$ cat config.mk
export PLATFORM = asap7
export DESIGN_NAME = video_timing_gen_flat
export DESIGN_NICKNAME = d
export VERILOG_FILES = /design/src/rtl/video_pkg.sv /design/src/rtl/video_timing_gen_if.sv /design/src/rtl/video_axis_cnt.sv /design/src/rtl/video_timing_gen.sv /design/src/flat_wrapper.sv
export SDC_FILE = /design/constraint.sdc
export NUM_CORES = 1
export LEC_CHECK = 0
export BUFFER_PORTS_ARGS = -buffer_cell BUFx4_ASAP7_75t_R
export CAP_MARGIN = 0
export CORE_MARGIN = 2.5
export CORE_UTILIZATION = 38
export CORNER = TC
export DETAILED_ROUTE_END_ITERATION = 8
export PLACE_DENSITY = 0.59
export SLEW_MARGIN = 15
export SYNTH_ARGS = -nofsm -noshare
export SYNTH_HDL_FRONTEND = slang
export SYNTH_SLANG_ARGS = --single-unit
$ cat constraint.sdc
# times in ps, capacitances in fF
create_clock -name clk_i -period 390 [get_ports clk_i]
set_input_delay 78 -clock clk_i [delete_from_list [all_inputs] [get_ports clk_i]]
set_output_delay 78 -clock clk_i [all_outputs]
set_load 1 [all_outputs]
$ cat src/rtl/video_pkg.sv
// Shared timing constants, timing record and FSM state for the video timing generator.
// Defaults describe 1080p60; helper function sums one axis of a timing record.
package video_pkg;

    localparam int CNT_W   = 12;
    localparam int CNT_LIM = 1 << CNT_W;

    localparam int DEF_H_ACTIVE = 1920;
    localparam int DEF_H_FP     = 88;
    localparam int DEF_H_SYNC   = 44;
    localparam int DEF_H_BP     = 148;
    localparam int DEF_V_ACTIVE = 1080;
    localparam int DEF_V_FP     = 4;
    localparam int DEF_V_SYNC   = 5;
    localparam int DEF_V_BP     = 36;

    typedef struct packed {
        int active;
        int fp;
        int sync;
        int bp;
    } axis_timing_t;

    typedef struct packed {
        axis_timing_t h;
        axis_timing_t v;
    } timing_t;

    localparam timing_t DEF_1080P = '{
        h: '{DEF_H_ACTIVE, DEF_H_FP, DEF_H_SYNC, DEF_H_BP},
        v: '{DEF_V_ACTIVE, DEF_V_FP, DEF_V_SYNC, DEF_V_BP}
    };

    typedef enum logic [1:0] {
        ST_IDLE,
        ST_RUN,
        ST_DRAIN
    } vtg_state_e;

    function automatic int axis_total(input axis_timing_t t);
        return t.active + t.fp + t.sync + t.bp;
    endfunction

endpackage

$ cat src/rtl/video_timing_gen_if.sv
// Video output bus: blanking, syncs, pixel position and frame-start pulse.
// master drives the bus (timing generator), slave consumes it.
interface video_timing_gen_if;
    import video_pkg::*;

    logic [1:0]       vh_blank_o;
    logic [2:0]       dvh_sync_o;
    logic [CNT_W-1:0] hcount_o;
    logic [CNT_W-1:0] vcount_o;
    logic             frame_start_o;

    modport master (
        output vh_blank_o, dvh_sync_o, hcount_o, vcount_o, frame_start_o
    );

    modport slave (
        input vh_blank_o, dvh_sync_o, hcount_o, vcount_o, frame_start_o
    );
endinterface

$ cat src/rtl/video_axis_cnt.sv
// Wrap counter 0..TOTAL-1 with terminal-count flag and next-value output.
// Ports: clk_i, rst_n_i, en_i (advance), clr_i (force 0), cnt_o, nxt_o, tc_o.
module video_axis_cnt
    import video_pkg::*;
#(
    parameter int TOTAL = 16
) (
    input  logic             clk_i,
    input  logic             rst_n_i,
    input  logic             en_i,
    input  logic             clr_i,
    output logic [CNT_W-1:0] cnt_o,
    output logic [CNT_W-1:0] nxt_o,
    output logic             tc_o
);

    localparam logic [CNT_W-1:0] LAST = CNT_W'(TOTAL - 1);

    logic [CNT_W-1:0] cnt_q, cnt_d;

    assign tc_o = (cnt_q == LAST);

    always_comb begin
        cnt_d = cnt_q;
        if (clr_i)
            cnt_d = '0;
        else if (en_i)
            cnt_d = tc_o ? '0 : cnt_q + 1'b1;
    end

    always_ff @(posedge clk_i or negedge rst_n_i) begin
        if (!rst_n_i)
            cnt_q <= '0;
        else
            cnt_q <= cnt_d;
    end

    assign cnt_o = cnt_q;
    assign nxt_o = cnt_d;

endmodule

$ cat src/rtl/video_timing_gen.sv
// Video timing generator: IDLE/RUN/DRAIN frame sequencer, whole frames only.
// Ports: clk_i, rst_n_i, cen_i, run_i, busy_o, vid (video bus, master).
module video_timing_gen
    import video_pkg::*;
#(
    parameter int   H_ACTIVE = DEF_1080P.h.active,
    parameter int   H_FP     = DEF_1080P.h.fp,
    parameter int   H_SYNC   = DEF_1080P.h.sync,
    parameter int   H_BP     = DEF_1080P.h.bp,
    parameter int   V_ACTIVE = DEF_1080P.v.active,
    parameter int   V_FP     = DEF_1080P.v.fp,
    parameter int   V_SYNC   = DEF_1080P.v.sync,
    parameter int   V_BP     = DEF_1080P.v.bp,
    parameter logic SYNC_POL = 1'b1
) (
    input  logic               clk_i,
    input  logic               rst_n_i,
    input  logic               cen_i,
    input  logic               run_i,
    output logic               busy_o,
    video_timing_gen_if.master vid
);

    localparam timing_t TM = '{
        h: '{H_ACTIVE, H_FP, H_SYNC, H_BP},
        v: '{V_ACTIVE, V_FP, V_SYNC, V_BP}
    };
    localparam int H_TOTAL = axis_total(TM.h);
    localparam int V_TOTAL = axis_total(TM.v);
    localparam int HS_BEG  = H_ACTIVE + H_FP;
    localparam int HS_END  = HS_BEG + H_SYNC;
    localparam int VS_BEG  = V_ACTIVE + V_FP;
    localparam int VS_END  = VS_BEG + V_SYNC;

    if (H_TOTAL > CNT_LIM || V_TOTAL > CNT_LIM) begin : g_bad_total
        $error("video_timing_gen: H_TOTAL/V_TOTAL exceed counter range");
    end

    vtg_state_e       state_q, state_d;
    logic [CNT_W-1:0] h_cnt, v_cnt, h_nxt, v_nxt;
    logic             h_tc, v_tc, last_px;
    logic             adv, clr;
    logic             act_d, hb_d, vb_d, hs_on, vs_on;
    logic [1:0]       blank_q, blank_d;
    logic [2:0]       sync_q, sync_d;
    logic             fs_q, fs_d;

    assign last_px = h_tc & v_tc;

    // A frame only ends on its last pixel; run_i is only sampled there
    // or when leaving IDLE.
    always_comb begin
        state_d = state_q;
        unique case (state_q)
            ST_IDLE:  if (run_i) state_d = ST_RUN;
            ST_RUN:   if (!run_i) state_d = last_px ? ST_IDLE : ST_DRAIN;
            ST_DRAIN: begin
                if (run_i)
                    state_d = ST_RUN;
                else if (last_px)
                    state_d = ST_IDLE;
            end
            default:  state_d = ST_IDLE;
        endcase
    end

    // Leaving IDLE presents (0,0) with counters still at 0, so the
    // counters only advance while both current and next state are live.
    assign adv = cen_i & (state_q != ST_IDLE) & (state_d != ST_IDLE);
    assign clr = cen_i & (state_d == ST_IDLE);

    video_axis_cnt #(.TOTAL(H_TOTAL)) u_hcnt (
        .clk_i   (clk_i),
        .rst_n_i (rst_n_i),
        .en_i    (adv),
        .clr_i   (clr),
        .cnt_o   (h_cnt),
        .nxt_o   (h_nxt),
        .tc_o    (h_tc)
    );

    video_axis_cnt #(.TOTAL(V_TOTAL)) u_vcnt (
        .clk_i   (clk_i),
        .rst_n_i (rst_n_i),
        .en_i    (adv & h_tc),
        .clr_i   (clr),
        .cnt_o   (v_cnt),
        .nxt_o   (v_nxt),
        .tc_o    (v_tc)
    );

    // Decode the next position so flags register alongside the counters.
    always_comb begin
        act_d   = (state_d != ST_IDLE);
        hb_d    = !act_d || (int'(h_nxt) >= H_ACTIVE);
        vb_d    = !act_d || (int'(v_nxt) >= V_ACTIVE);
        hs_on   = act_d && (int'(h_nxt) >= HS_BEG) && (int'(h_nxt) < HS_END);
        vs_on   = act_d && (int'(v_nxt) >= VS_BEG) && (int'(v_nxt) < VS_END);
        blank_d = {vb_d, hb_d};
        sync_d  = {~(hb_d | vb_d),
                   vs_on ? SYNC_POL : ~SYNC_POL,
                   hs_on ? SYNC_POL : ~SYNC_POL};
        fs_d    = act_d && (h_nxt == '0) && (v_nxt == '0);
    end

    always_ff @(posedge clk_i or negedge rst_n_i) begin
        if (!rst_n_i) begin
            state_q <= ST_IDLE;
            blank_q <= 2'b11;
            sync_q  <= {1'b0, ~SYNC_POL, ~SYNC_POL};
            fs_q    <= 1'b0;
        end else if (cen_i) begin
            state_q <= state_d;
            blank_q <= blank_d;
            sync_q  <= sync_d;
            fs_q    <= fs_d;
        end
    end

    assign busy_o            = (state_q != ST_IDLE);
    assign vid.vh_blank_o    = blank_q;
    assign vid.dvh_sync_o    = sync_q;
    assign vid.hcount_o      = h_cnt;
    assign vid.vcount_o      = v_cnt;
    assign vid.frame_start_o = fs_q;

endmodule

$ cat src/flat_wrapper.sv
// flat-port wrapper written by rule: the top's interface ports become plain ports
module video_timing_gen_flat import video_pkg::*;
#(
    parameter int   H_ACTIVE = DEF_1080P.h.active,
    parameter int   H_FP     = DEF_1080P.h.fp,
    parameter int   H_SYNC   = DEF_1080P.h.sync,
    parameter int   H_BP     = DEF_1080P.h.bp,
    parameter int   V_ACTIVE = DEF_1080P.v.active,
    parameter int   V_FP     = DEF_1080P.v.fp,
    parameter int   V_SYNC   = DEF_1080P.v.sync,
    parameter int   V_BP     = DEF_1080P.v.bp,
    parameter logic SYNC_POL = 1'b1
)
  (clk_i, rst_n_i, cen_i, run_i, busy_o, vid_vh_blank_o, vid_dvh_sync_o, vid_hcount_o, vid_vcount_o, vid_frame_start_o);
  video_timing_gen_if vid_i ();
  input  logic clk_i;
  input  logic rst_n_i;
  input  logic cen_i;
  input  logic run_i;
  output logic busy_o;
  output wire logic [$bits(vid_i.vh_blank_o)-1:0] vid_vh_blank_o;
  output wire logic [$bits(vid_i.dvh_sync_o)-1:0] vid_dvh_sync_o;
  output wire logic [$bits(vid_i.hcount_o)-1:0] vid_hcount_o;
  output wire logic [$bits(vid_i.vcount_o)-1:0] vid_vcount_o;
  output wire logic [$bits(vid_i.frame_start_o)-1:0] vid_frame_start_o;
  assign vid_vh_blank_o = vid_i.vh_blank_o;
  assign vid_dvh_sync_o = vid_i.dvh_sync_o;
  assign vid_hcount_o = vid_i.hcount_o;
  assign vid_vcount_o = vid_i.vcount_o;
  assign vid_frame_start_o = vid_i.frame_start_o;
  video_timing_gen #(.H_ACTIVE(H_ACTIVE), .H_FP(H_FP), .H_SYNC(H_SYNC), .H_BP(H_BP), .V_ACTIVE(V_ACTIVE), .V_FP(V_FP), .V_SYNC(V_SYNC), .V_BP(V_BP), .SYNC_POL(SYNC_POL)) u_core (.clk_i(clk_i), .rst_n_i(rst_n_i), .cen_i(cen_i), .run_i(run_i), .busy_o(busy_o), .vid(vid_i));
endmodule
# ---- After elaboration in Yosys (flattened, before gate mapping)
# Cells that the tools add are included.
dict set report word_totals {
  reg_bits 32
  in_bits 4
  output_inout_bits 31
  wordCells 54
}
dict set report classes {
  add_sub_neg 2
  magnitude_cmp 6
  eq_ne 4
  muxes 14
  bitwise 7
  reduce_logical 15
}
# cell n
set ops {}
lappend ops {{2-to-1 mux 12 bit} 6}
lappend ops {{greater-or-equal comparator 12 x 11 -> 1 bit (second input constant)} 4}
lappend ops {{adder 12 x 1 -> 12 bit (second input constant)} 2}
lappend ops {{logical NOT 12 bit} 2}
lappend ops {{== test 12 x 11 -> 1 bit (second input constant)} 1}
lappend ops {{== test 12 bit (second input constant)} 1}
lappend ops {{less-than comparator 12 x 11 -> 1 bit (second input constant)} 1}
lappend ops {{less-than comparator 12 bit (second input constant)} 1}
lappend ops {{2-to-1 mux 2 bit} 5}
lappend ops {{logical AND 1 bit} 6}
lappend ops {{case mux 2 bit (3 select lines)} 1}
lappend ops {{AND 1 bit} 5}
lappend ops {{logical NOT 2 bit} 2}
lappend ops {{nonzero test 2 bit} 2}
lappend ops {{== test 2 x 1 -> 1 bit (second input constant)} 1}
lappend ops {{== test 2 bit (second input constant)} 1}
lappend ops {{logical OR 1 bit} 2}
lappend ops {{2-to-1 mux 1 bit} 2}
lappend ops {{logical NOT 1 bit} 1}
lappend ops {{inverter 1 bit} 1}
lappend ops {{OR 1 bit} 1}

# ---- Depth between registers and ports, before layout
# Gate-level depths: netlist of the first run.
dict set report depth {
  word_depth 14
  ltp_mapped 11
  ltp_nobuf 9
}

# ---- Cells and area by module
# A second synthesis of the first run with hierarchy kept.
dict set report hier_totals {
  hier_cells 216
  hier_area_um2 29.029
}
# mod instances cells_each area_each_um2 seq_area_each_um2
set by_module_without_submodules {}
lappend by_module_without_submodules {{video_axis_cnt at u_core.u_vcnt} 1 74 10.264 4.549}
lappend by_module_without_submodules {{video_axis_cnt at u_core.u_hcnt} 1 74 10.162 4.549}
lappend by_module_without_submodules {video_timing_gen 1 68 8.602 3.033}

# ---- Worst setup path before layout of the first run
# No wires, ideal clock.
dict set report synth_timing {
  path_type {register to register}
  startpoint {register u_core.state_q[0]}
  endpoint {register u_core.fs_q, in the netlist u_core.vid.frame_start_o}
  setup_ps 21.1
  t_arrival_ps 385.0
  required_ps 368.9
  path_slack_ps -16.1
  stages_incl_launch_ff 10
  path_buffers 0
  period_less_slack_ps 406.1
  cell_sequence {DFFASRHQNx1 -> XNOR2x1 -> OR3x1 -> OR4x1 -> OR3x1 -> XNOR2x1 -> OR3x1 -> AND4x1 -> AND5x1 -> AO32x2}
}
dict set report synth_between {
  elab_chain_len 10
  word_cells_on_any_way 23
  classes_between {eq/ne (2); mux (9); bitwise (4); reduce/logical (8)}
}
# item line_no
set synth_rtl {}
lappend synth_rtl {{start, declared} video_timing_gen.sv:39} ;# vtg_state_e state_q, state_d;
lappend synth_rtl {{start signal, assigned} video_timing_gen.sv:113} ;# state_q <= state_d;
lappend synth_rtl {{2-to-1 mux 2 bit} video_timing_gen.sv:60} ;# else if (last_px)
lappend synth_rtl {{2-to-1 mux 2 bit} video_timing_gen.sv:58} ;# if (run_i)
lappend synth_rtl {{case mux 2 bit (3 select lines)} video_timing_gen.sv:54} ;# unique case (state_q)
lappend synth_rtl {{nonzero test 2 bit} {video_timing_gen.sv:69, video_timing_gen.sv:94}}
lappend synth_rtl {{AND 1 bit} video_timing_gen.sv:69} ;# assign adv = cen_i & (state_q != ST_IDLE) & (state_d != ST_IDLE);
lappend synth_rtl {{AND 1 bit / 2-to-1 mux 12 bit (equally long branches)} {video_timing_gen.sv:85, video_axis_cnt.sv:27}}
lappend synth_rtl {{2-to-1 mux 12 bit (on tied branches)} {video_axis_cnt.sv:27, video_axis_cnt.sv:25}}
lappend synth_rtl {{2-to-1 mux 12 bit / logical NOT 12 bit (equally long branches)} {video_axis_cnt.sv:25, video_timing_gen.sv:103}}
lappend synth_rtl {{logical NOT 12 bit / logical AND 1 bit (equally long branches)} video_timing_gen.sv:103} ;# fs_d = act_d && (h_nxt == '0) && (v_nxt == '0);
lappend synth_rtl {{logical AND 1 bit (*)} video_timing_gen.sv:103}
lappend synth_rtl {{end signal, assigned} video_timing_gen.sv:116} ;# fs_q <= fs_d;
lappend synth_rtl {{end, declared} video_timing_gen.sv:46} ;# logic fs_q, fs_d;
# Every way passes the cells marked *; elsewhere a longest branch is shown, timed or not.
# A chain may end at the register's enable or synchronous reset.

# ---- Worst setup path after layout of the first run
dict set report layout_timing {
  startpoint {register u_core.u_hcnt.cnt_q[1], in the netlist u_core.u_hcnt.cnt_o[1]}
  endpoint {register u_core.fs_q, in the netlist u_core.vid.frame_start_o}
}
dict set report layout_between {
  elab_chain_len 12
  word_cells_on_any_way 22
  classes_between {add/sub (1); eq/ne (1); mux (10); bitwise (4); reduce/logical (6)}
}
# item line_no
set layout_rtl {}
lappend layout_rtl {{start, declared} video_axis_cnt.sv:19} ;# logic [CNT_W-1:0] cnt_q, cnt_d;
lappend layout_rtl {{start signal, assigned} video_axis_cnt.sv:35} ;# cnt_q <= cnt_d;
lappend layout_rtl {{== test 12 bit} video_axis_cnt.sv:21} ;# assign tc_o = (cnt_q == LAST);
lappend layout_rtl {{AND 1 bit} video_timing_gen.sv:48} ;# assign last_px = h_tc & v_tc;
lappend layout_rtl {{2-to-1 mux 2 bit (on tied branches)} {video_timing_gen.sv:60, video_timing_gen.sv:56}}
lappend layout_rtl {{2-to-1 mux 2 bit (on tied branches)} {video_timing_gen.sv:58, video_timing_gen.sv:56}}
lappend layout_rtl {{case mux 2 bit (3 select lines)} video_timing_gen.sv:54}
lappend layout_rtl {{nonzero test 2 bit} {video_timing_gen.sv:69, video_timing_gen.sv:94}}
lappend layout_rtl {{AND 1 bit} video_timing_gen.sv:69}
lappend layout_rtl {{AND 1 bit / 2-to-1 mux 12 bit (equally long branches)} {video_timing_gen.sv:85, video_axis_cnt.sv:27}}
lappend layout_rtl {{2-to-1 mux 12 bit (on tied branches)} {video_axis_cnt.sv:27, video_axis_cnt.sv:25}}
lappend layout_rtl {{2-to-1 mux 12 bit / logical NOT 12 bit (equally long branches)} {video_axis_cnt.sv:25, video_timing_gen.sv:103}}
lappend layout_rtl {{logical NOT 12 bit / logical AND 1 bit (equally long branches)} video_timing_gen.sv:103}
lappend layout_rtl {{logical AND 1 bit (*)} video_timing_gen.sv:103}
# Marked as above.

==> results.py, run 1 <==
metrics = {
    "sta": {
        "period_share": 1.02,
        "drv_slew": 0,
        "hold_viol_final": 0,
        "setup_viol": 1,
        "grt_setup_unrepaired": "true",
        "period_needed_ps": 398,
        "setup_ws_ps": -8.18,
        "skew_ps": 5.56,
        "slew_headroom": 0.694,
        "setup_tns_ps": -8.18,
        "max_freq_ghz": 2.51,
        "max_slew.worst_pin.slew_ps": 97.8,
    },
    "run_status": {
        "status": "complete, but fails checks",
        "violations": "negative setup slack",
    },
    "clock_network": {
        "hold_buffers": 0,
        "cts_buffer_depth": 2,
        "clk_pin_slew_ps": 31,
        "clk-insertion-delay-late_ps": 51,
        "cts-root-buf": "BUFx2",
        "clkSinkCount": 32,
        "cts_tree": "done",
        "h-tree-depth": 2,
        "cts-buffers-inserted": 5,
    },
    "detailed_routing": {
        "first_pass_iters": 4,
        "ant_nets": 0,
        "viasPerCell": 6.26,
        "drt_iter0_markers": 55,
        "dr_total_vias": 2859,
        "wl_microns": 893,
        "drc_errors": 0,
        "wl_per_cell_microns": 1.95,
    },
    "final_layout": {
        "final_area_sq_um": 47.4,
        "layout-area-overhead-vs-synth_pct": 39.8,
        "post-route-util": 0.550,
        "final_cell_mix": "BUFx3, INVx1, BUFx4",
        "drive_gt1_frac": 0.429,
        "final_net_count": 393,
        "layout_commonest_cell": "BUFx3",
        "antenna_cells": 0,
        "fin_cells": 457,
    },
    "setup_path": {
        "crit_type": "reg -> reg",
        "worstPathRequired_ps": 423,
        "arrival_ps": 431,
        "critPathCaptureType": "register",
        "worstSetupStartpointType": "register",
        "critPathMaxFanout": 5,
    },
    "yosys": {
        "ys_warn_count": 1,
        "yosys.area_share.simple": 0.343,
        "ys_seq_elements": 32,
        "synthFlopType": "DFFASRHQNx1",
        "synth_seq_area_share": 0.358,
        "synth_comb_area_leader": "simple AND/OR/NAND/NOR gates",
        "synth_cell_types": 40,
        "synthArstFlopShare": 1.00,
        "synth_compound_area_frac": 0.159,
        "syn_area_per_cell_sq_um": 0.135,
        "syn_area_sq_um": 33.9,
        "synthAdderAreaFrac": 0,
        "syn_inst": 252,
        "synth_xor_area_frac": 0.0632,
    },
    "floorplan": {
        "chipHeight_microns": 14.4,
        "core-area_sq_um": 86.3,
        "rows": 34,
        "initial_core_util": 0.393,
        "die_w_microns": 14.4,
        "ios": 35,
        "dieArea_sq_um": 209,
    },
    "placement": {
        "dp_hpwl_microns": 743,
        "place_inst": 439,
        "dpl_cell_area_sq_um": 45.6,
        "port_buffers": 34,
        "place_ws_ps": -9.69,
        "place.gp.congestion": 0.538,
    },
    "power": {
        "p_int_mw": 0.149,
        "power.density_mw_per_mm2": 4850,
        "power_frac_seq": 0.330,
        "swShare": 0.352,
        "clkPwrFrac": 0.252,
        "pwr-share-comb": 0.418,
        "ir_drop_mv": 1.81,
        "netSwitchingPower_mw": 0.0811,
        "leakagePower_nw": 47.6,
    },
    "grt": {
        "grtUsageTotal": 0.0517,
        "grt_max_degree": 33,
        "grt_pass1_wl_microns": 1400,
        "gr-total-overflow": 0,
        "grt_pass1_vias": 2715,
    },
    "job": {
        "drv_cap": 0,
    },
    "worst_hold_path": {
        "hold_path.class": "in -> async",
    },
}
power by group through the flow:
stage / sequential, mW / clock, mW / combinational, mW
2_1_floorplan: 0.0819 / 0 / 0.0539
3_3_place_gp: 0.0779 / 0 / 0.0940
3_5_place_dp: 0.0782 / 0 / 0.0942
4_1_cts: 0.0761 / 0.0590 / 0.0954
5_1_grt: 0.0764 / 0.0622 / 0.101
6_report: 0.0759 / 0.0581 / 0.0962
area by class of cell:
cell class,count,area [sq um]
Tap cell,68,1.98
Sequential cell,32,12.1
Inverter,40,1.82
Tie cell,32,1.40
Multi-Input combinational cell,171,19.3
Timing Repair Buffer,107,10.1
Clock buffer,7,0.642
Fill cell,493,38.8
synthesized netlist by cell type (4+ instances only):
| master | n | share of area |
|---|---|---|
| OR3x1 | 17 | 0.044 |
| AO21x1 | 7 | 0.018 |
| INVx1 | 36 | 0.046 |
| OR2x2 | 8 | 0.021 |
| NOR2x1 | 9 | 0.023 |
| INVx2 | 4 | 0.0069 |
| AND3x1 | 16 | 0.041 |
| BUFx3 | 4 | 0.010 |
| OR4x1 | 7 | 0.021 |
| OAI21x1 | 4 | 0.014 |
| AO32x1 | 4 | 0.014 |
| AND2x2 | 11 | 0.028 |
| XNOR2x2 | 9 | 0.043 |
| NOR3x1 | 5 | 0.024 |
| NAND2x1 | 16 | 0.041 |
| AND4x1 | 14 | 0.042 |
| AOI21x1 | 7 | 0.024 |
| DFFASRHQNx1 | 32 | 0.36 |
cells by family after synthesis:
logic type | after synthesis
xor+xnor | 13
buf+inv | 48
simple gates | 116
compound gates | 42
flops | 32
other cells | 1
critical path, stage by stage, from the launching register on:
cell and delay (ps):
DFFASRHQNx1 66, OR3x1 38, OR3x1 35, OR4x1 52, OR3x1 46, XNOR2x1 17, OR3x1 21, AND4x1 36
AND5x1 38, AO32x2 28
through the flow:
step / power [mW] / hold WS [ps]
6_report: 0.230 / 31.8
5_1_grt: 0.240 / 30.2
4_1_cts: 0.230 / 36.3
3_5_place_dp: 0.172 / 60.2
3_3_place_gp: 0.172 / 59.8
2_1_floorplan: 0.136 / 51.3
what timing repair did:
item / CTS / global route
cloned: 0 / 0
setup endpoints to repair: 4 / 6
resized for setup: 1 / 3
pin swaps: 10 / 16
setup buffers: 5 / 6
path summary, 6_finish.rpt:
kind	startpoint	to	slack [ps]	cells past startpoint
worst max-delay path	u_core.u_hcnt.cnt_o[1]$_DFF_PN0_	u_core.vid.frame_start_o$_DFFE_PN0P_	-8	9
worst min-delay path	rst_n_i	u_core.u_vcnt.cnt_o[11]$_DFF_PN0_	32	1
worst max register to register	u_core.u_hcnt.cnt_o[1]$_DFF_PN0_	u_core.vid.frame_start_o$_DFFE_PN0P_	-8	9
worst min register to register	u_core.vid.dvh_sync_o[2]$_DFFE_PN0P_	u_core.vid.dvh_sync_o[2]$_DFFE_PN0P_	59	1
max in group asynchronous	rst_n_i	u_core.vid.vh_blank_o[0]$_DFFE_PN1P_	310	1
min in group clk_i	u_core.vid.dvh_sync_o[2]$_DFFE_PN0P_	u_core.vid.dvh_sync_o[2]$_DFFE_PN0P_	59	1
flip-flops by register name, summed over array words and instances, names as in the netlist:
| signal | cells |
|---|---|
| u_core.u_hcnt.cnt_o | 12 |
| u_core.u_vcnt.cnt_o | 12 |
| u_core.vid.dvh_sync_o | 3 |
| u_core.state_q | 2 |
| u_core.vid.vh_blank_o | 2 |
| u_core.vid.frame_start_o | 1 |
layer usage:
metal,routed length (microns),GRT usage,vias up
M1,-,-,1109
M2,328,0.106,1590
M3,471,0.114,137
M4,72,0.0185,23
M5,21,0.0107,0
M6,0,0,0
M7,0,0,-
Power figures use the tool's default switching activity.
==> inputs of run 2 (changes only) <==
--- a/config.mk
+++ b/config.mk
@@ -7,7 +7,6 @@
 export LEC_CHECK = 0
 export BUFFER_PORTS_ARGS = -buffer_cell BUFx4_ASAP7_75t_R
 export CAP_MARGIN = 0
-export CORE_MARGIN = 2.5
 export CORE_UTILIZATION = 38
 export CORNER = TC
 export DETAILED_ROUTE_END_ITERATION = 8
==> run 2 against run 1 <==
The run still ends with negative setup slack unresolved; wire length shrank 7.4%; hold slack gained 4.0 ps; worst setup slack lost 0.45 ps; non-clock buffer count shrank 9; clock-buffer cell count is the same; maximum frequency shrank 0.11%; cell area shrank 2.2%; clock power is essentially flat; via count grew 0.24%; sequential cell count is the same; die area shrank 37%; total power shrank 0.71%; critical endpoint unchanged; largest cell class unchanged.
==> results.py, run 2 (synthesis results as in run 1) <==
metrics = {
    "clock_network": {
        "cts-buffers-inserted": 5,
        "h-tree-depth": 2,
        "clk-insertion-delay-late_ps": 51,
        "cts-root-buf": "BUFx2",
        "clkSinkCount": 32,
        "clk_pin_slew_ps": 31,
        "cts_tree": "done",
        "hold_buffers": 0,
        "cts_buffer_depth": 2,
    },
    "detailed_routing": {
        "drc_errors": 0,
        "viasPerCell": 6.40,
        "dr_total_vias": 2866,
        "ant_nets": 0,
        "wl_microns": 827,
        "wl_per_cell_microns": 1.85,
        "first_pass_iters": 2,
        "drt_iter0_markers": 66,
    },
    "setup_path": {
        "critPathCaptureType": "register",
        "crit_type": "reg -> reg",
        "slowest_stage": "DFFASRHQNx1",
        "r2r_slack_ps": -9,
        "worstPathRequired_ps": 423,
        "max_stage_delay_ps": 82,
        "cpLargestDelayFamily": "simple AND/OR/NAND/NOR gates",
        "critPathMaxFanout": 4,
        "cp_common_cell": "OR3x1",
        "arrival_ps": 432,
        "cp_num_cells": 9,
        "path_buf_inv": 0,
        "reg2reg_depth": 9,
        "worstPathCellList": "XNOR2x1, OR3x1, OR4x1, OR3x1, XNOR2x1, OR3x1, AND4x1, AND5x1, AO32x2",
        "worstSetupStartpointType": "register",
    },
    "sta": {
        "grt_setup_unrepaired": "true",
        "max_slew.worst_pin.slew_ps": 83.5,
        "setup_ws_ps": -8.63,
        "setup_viol": 4,
        "slew_headroom": 0.739,
        "skew_ps": 5.24,
        "setup_tns_ps": -20.6,
        "drv_slew": 0,
        "holdWs_ps": 35.8,
        "hold_viol_final": 0,
        "period_share": 1.02,
        "max_freq_ghz": 2.51,
        "period_needed_ps": 399,
    },
    "final_layout": {
        "post-route-util": 0.538,
        "final_area_sq_um": 46.4,
        "antenna_cells": 0,
        "final_net_count": 384,
        "layout-area-overhead-vs-synth_pct": 36.7,
        "drive_gt1_frac": 0.411,
        "final_cell_mix": "BUFx3, INVx1, BUFx4",
        "layout_commonest_cell": "BUFx3",
    },
    "grt": {
        "gr-total-overflow": 0,
        "grt_pass1_vias": 2618,
        "grt_max_degree": 33,
        "grt_pass1_wl_microns": 1300,
        "grtUsageTotal": 0.0767,
    },
    "placement": {
        "port_buffers": 34,
        "place.gp.congestion": 0.547,
        "dpl_cell_area_sq_um": 45.0,
        "dp_hpwl_microns": 677,
    },
    "floorplan": {
        "ios": 35,
        "rows": 34,
        "chipHeight_microns": 11.4,
        "dieArea_sq_um": 131,
        "die_w_microns": 11.4,
        "initial_core_util": 0.393,
        "core-area_sq_um": 86.3,
    },
    "power": {
        "power.density_mw_per_mm2": 4930,
        "ir_drop_mv": 1.76,
        "leakagePower_nw": 45.5,
        "finalPower_mw": 0.229,
    },
    "job": {
        "drv_cap": 0,
    },
    "run_status": {
        "violations": "negative setup slack",
        "status": "complete, but fails checks",
    },
    "worst_hold_path": {
        "hold_path.class": "in -> async",
    },
}
==> run 2: repair_timing <==
item	in CTS	in global routing
endpoints found under the setup margin	5	6
resized for setup	1	0
setup buffers	1	7
pin swaps	12	18
==> run 2: where the power goes <==
part / switching (mW) / internal, mW
Combinational: 0.0439 / 0.0500
Clock: 0.0320 / 0.0263
Sequential: 0.00504 / 0.0714
==> run 2: layout make-up <==
class                      count  area, sq um
sequential                    32         12.1
inverter                      40         1.82
tie                           32         1.40
clock buffer                   7        0.642
tap                           68         1.98
multi-input combinational    171         19.2
timing repair buffer          98         9.24
fill                         468         39.9
==> run 2: per-stage QoR <==
step,instances,setup WS (ps)
detailed placement,433,-8.58
finish,448,-8.63
global placement,433,-4.32
floorplan,283,-10.7
CTS,441,-7.09
global route,448,-17.1
==> run 2: final timing paths <==
check                                                     start                                    to
min in group clk_i         u_core.vid.dvh_sync_o[2]$_DFFE_PN0P_  u_core.vid.dvh_sync_o[2]$_DFFE_PN0P_
min reg2reg                u_core.vid.dvh_sync_o[2]$_DFFE_PN0P_  u_core.vid.dvh_sync_o[2]$_DFFE_PN0P_
min                                                     rst_n_i     u_core.u_vcnt.cnt_o[11]$_DFF_PN0_
max                               u_core.state_q[1]$_DFFE_PN0P_  u_core.vid.frame_start_o$_DFFE_PN0P_
max reg2reg                       u_core.state_q[1]$_DFFE_PN0P_  u_core.vid.frame_start_o$_DFFE_PN0P_
max in group asynchronous                               rst_n_i  u_core.vid.vh_blank_o[0]$_DFFE_PN1P_
==> run 2: layer usage <==
layer / track usage / vias up / wire [microns]
M2: 0.166 / 1580 / 309
M3: 0.170 / 170 / 439
M5: 0.0171 / 0 / 19
M6: 0 / 0 / 0
M4: 0.0168 / 23 / 58
M1: - / 1093 / -
M7: 0 / - / 0
==> inputs of run 3 (changes only) <==
--- a/config.mk
+++ b/config.mk
@@ -15,3 +15,4 @@
 export SYNTH_ARGS = -nofsm -noshare
 export SYNTH_HDL_FRONTEND = slang
 export SYNTH_SLANG_ARGS = --single-unit
+export TNS_END_PERCENT = 1
==> run 3 against run 2 <==
The run still ends with negative setup slack unresolved; maximum frequency is 0.46% higher; total power hardly changed; non-clock buffer count is 7 lower; highest routed layer unchanged; clock-buffer cell count stayed put; first-iteration DRC count is 6.1% higher; register-to-register slack better by 2 ps.
==> results.py, run 3 (synthesis results as in run 1) <==
metrics = {
    "floorplan": {
        "initial_core_util": 0.393,
        "dieArea_sq_um": 131,
        "chipHeight_microns": 11.4,
        "core-area_sq_um": 86.3,
        "die_w_microns": 11.4,
        "ios": 35,
        "rows": 34,
    },
    "sta": {
        "setup_tns_ps": -9.31,
        "max_slew.worst_pin.slew_ps": 83.5,
        "grt_setup_unrepaired": "true",
        "setup_viol": 3,
        "skew_ps": 5.14,
        "period_needed_ps": 397,
        "slew_headroom": 0.739,
        "max_freq_ghz": 2.52,
        "hold_viol_final": 0,
        "drv_slew": 0,
        "period_share": 1.02,
        "setup_ws_ps": -6.80,
    },
    "placement": {
        "place_inst": 432,
        "dp_hpwl_microns": 684,
        "dpl_cell_area_sq_um": 45.0,
        "place.gp.congestion": 0.548,
        "place_ws_ps": -8.39,
        "port_buffers": 34,
    },
    "final_layout": {
        "drive_gt1_frac": 0.399,
        "final_cell_mix": "BUFx3, INVx1, BUFx4",
        "fill_cells": 497,
        "layout-area-overhead-vs-synth_pct": 34.9,
        "layout_commonest_cell": "BUFx3",
        "final_net_count": 377,
        "final_area_sq_um": 45.8,
        "antenna_cells": 0,
        "fin_cells": 441,
    },
    "clock_network": {
        "cts-root-buf": "BUFx2",
        "clk_pin_slew_ps": 31,
        "cts-buffers-inserted": 5,
        "cts_buffer_depth": 2,
        "clkSinkCount": 32,
        "cts_tree": "done",
        "clk-insertion-delay-late_ps": 51,
        "h-tree-depth": 2,
    },
    "detailed_routing": {
        "first_pass_iters": 3,
        "drt_iter0_markers": 70,
        "wl_microns": 828,
        "wl_per_cell_microns": 1.88,
        "viasPerCell": 6.44,
        "dr_total_vias": 2841,
        "drc_errors": 0,
        "ant_nets": 0,
    },
    "run_status": {
        "violations": "negative setup slack",
        "status": "complete, but fails checks",
    },
    "power": {
        "ir_drop_mv": 1.54,
        "leakagePower_nw": 44.0,
        "finalPower_mw": 0.228,
        "power.density_mw_per_mm2": 4990,
    },
    "grt": {
        "grt_max_degree": 33,
        "grt_pass1_vias": 2687,
        "grtUsageTotal": 0.0775,
        "grt_pass1_wl_microns": 1310,
        "gr-total-overflow": 0,
    },
    "setup_path": {
        "r2r_slack_ps": -7,
        "timing.rr.start": "u_core.u_hcnt.cnt_o[4]$_DFF_PN0_",
        "worstSetupStartpointType": "register",
        "arrival_ps": 430,
        "max_stage_delay_ps": 78,
        "reg2reg_depth": 10,
        "slowest_stage": "DFFASRHQNx1",
        "cp_common_cell": "AND4x1",
        "worstPathCellList": "INVx1, AND4x1, AND4x1, AO21x2, AND2x2, BUFx6f, AOI21x1, AOI211x1, AND5x1, AO32x2",
        "r2r_end": "u_core.vid.frame_start_o$_DFFE_PN0P_",
        "crit_type": "reg -> reg",
        "worstPathRequired_ps": 423,
        "critPathCaptureType": "register",
        "critPathMaxFanout": 5,
    },
    "worst_hold_path": {
        "hold_path.class": "in -> async",
    },
    "job": {
        "drv_cap": 0,
    },
}
## run 3: worst max path at each step
stage,end,start,slack [ps],cells after the start
2_1_floorplan,u_core.vid.dvh_sync_o[2]$_DFFE_PN0P_,u_core.state_q[0]$_DFFE_PN0P_,-11,9
3_3_place_gp,u_core.vid.dvh_sync_o[2]$_DFFE_PN0P_,cen_i,-4,10
3_5_place_dp,u_core.vid.dvh_sync_o[2]$_DFFE_PN0P_,cen_i,-8,10
4_1_cts,u_core.vid.frame_start_o$_DFFE_PN0P_,u_core.u_hcnt.cnt_o[0]$_DFF_PN0_,-5,9
5_1_grt,u_core.vid.frame_start_o$_DFFE_PN0P_,u_core.state_q[1]$_DFFE_PN0P_,-16,9
6_report,u_core.vid.frame_start_o$_DFFE_PN0P_,u_core.u_hcnt.cnt_o[4]$_DFF_PN0_,-7,10
## run 3: timing repair
action	in CTS	in global routing
setup endpoints to repair	4	6
hold buffers	0	0
cloned	0	0
setup buffers	1	1
pin swaps	8	11
resized for setup	1	0
## run 3: layer usage
layer  up-vias  global-route usage  wire, microns
M1        1077                   -              -
M5           0              0.0193             22
M2        1581               0.166            296
M6           0                   0              0
M7           -                   0              0
M4          25              0.0183             67
M3         158               0.171            442
## run 3: worst max-delay path: cells and delay by family (launching register included)
| kind | cells | cell delay [ps] |
|---|---|---|
| DFF | 1 | 78 |
| buffers and inverters | 2 | 46 |
| AOI/OAI and AO/OA | 4 | 93 |
| and+or+nand+nor | 4 | 157 |
## run 3: final cells by class
cell class / instances / area, sq um / share of cell area
Clock buffer: 7 / 0.642 / 0.0140
Tap cell: 68 / 1.98 / 0.0433
Inverter: 40 / 1.82 / 0.0398
Multi-Input combinational cell: 171 / 19.2 / 0.419
Sequential cell: 32 / 12.1 / 0.265
Tie cell: 32 / 1.40 / 0.0306
Timing Repair Buffer: 91 / 8.63 / 0.189
## run 3: through the flow
step / hold WS [ps] / util
floorplan: 51.3 / -
global placement: 57.5 / 0.521
detailed placement: 58.8 / 0.521
CTS: 35.0 / 0.530
global route: 35.7 / 0.531
finish: 35.8 / 0.531
## run 3: power breakdown
part / total [mW] / switching [mW] / internal (mW) / leakage, nW
Sequential: 0.0766 / 0.00516 / 0.0714 / 4.73
Clock: 0.0583 / 0.0320 / 0.0263 / 0.716
Combinational: 0.0936 / 0.0435 / 0.0500 / 38.6
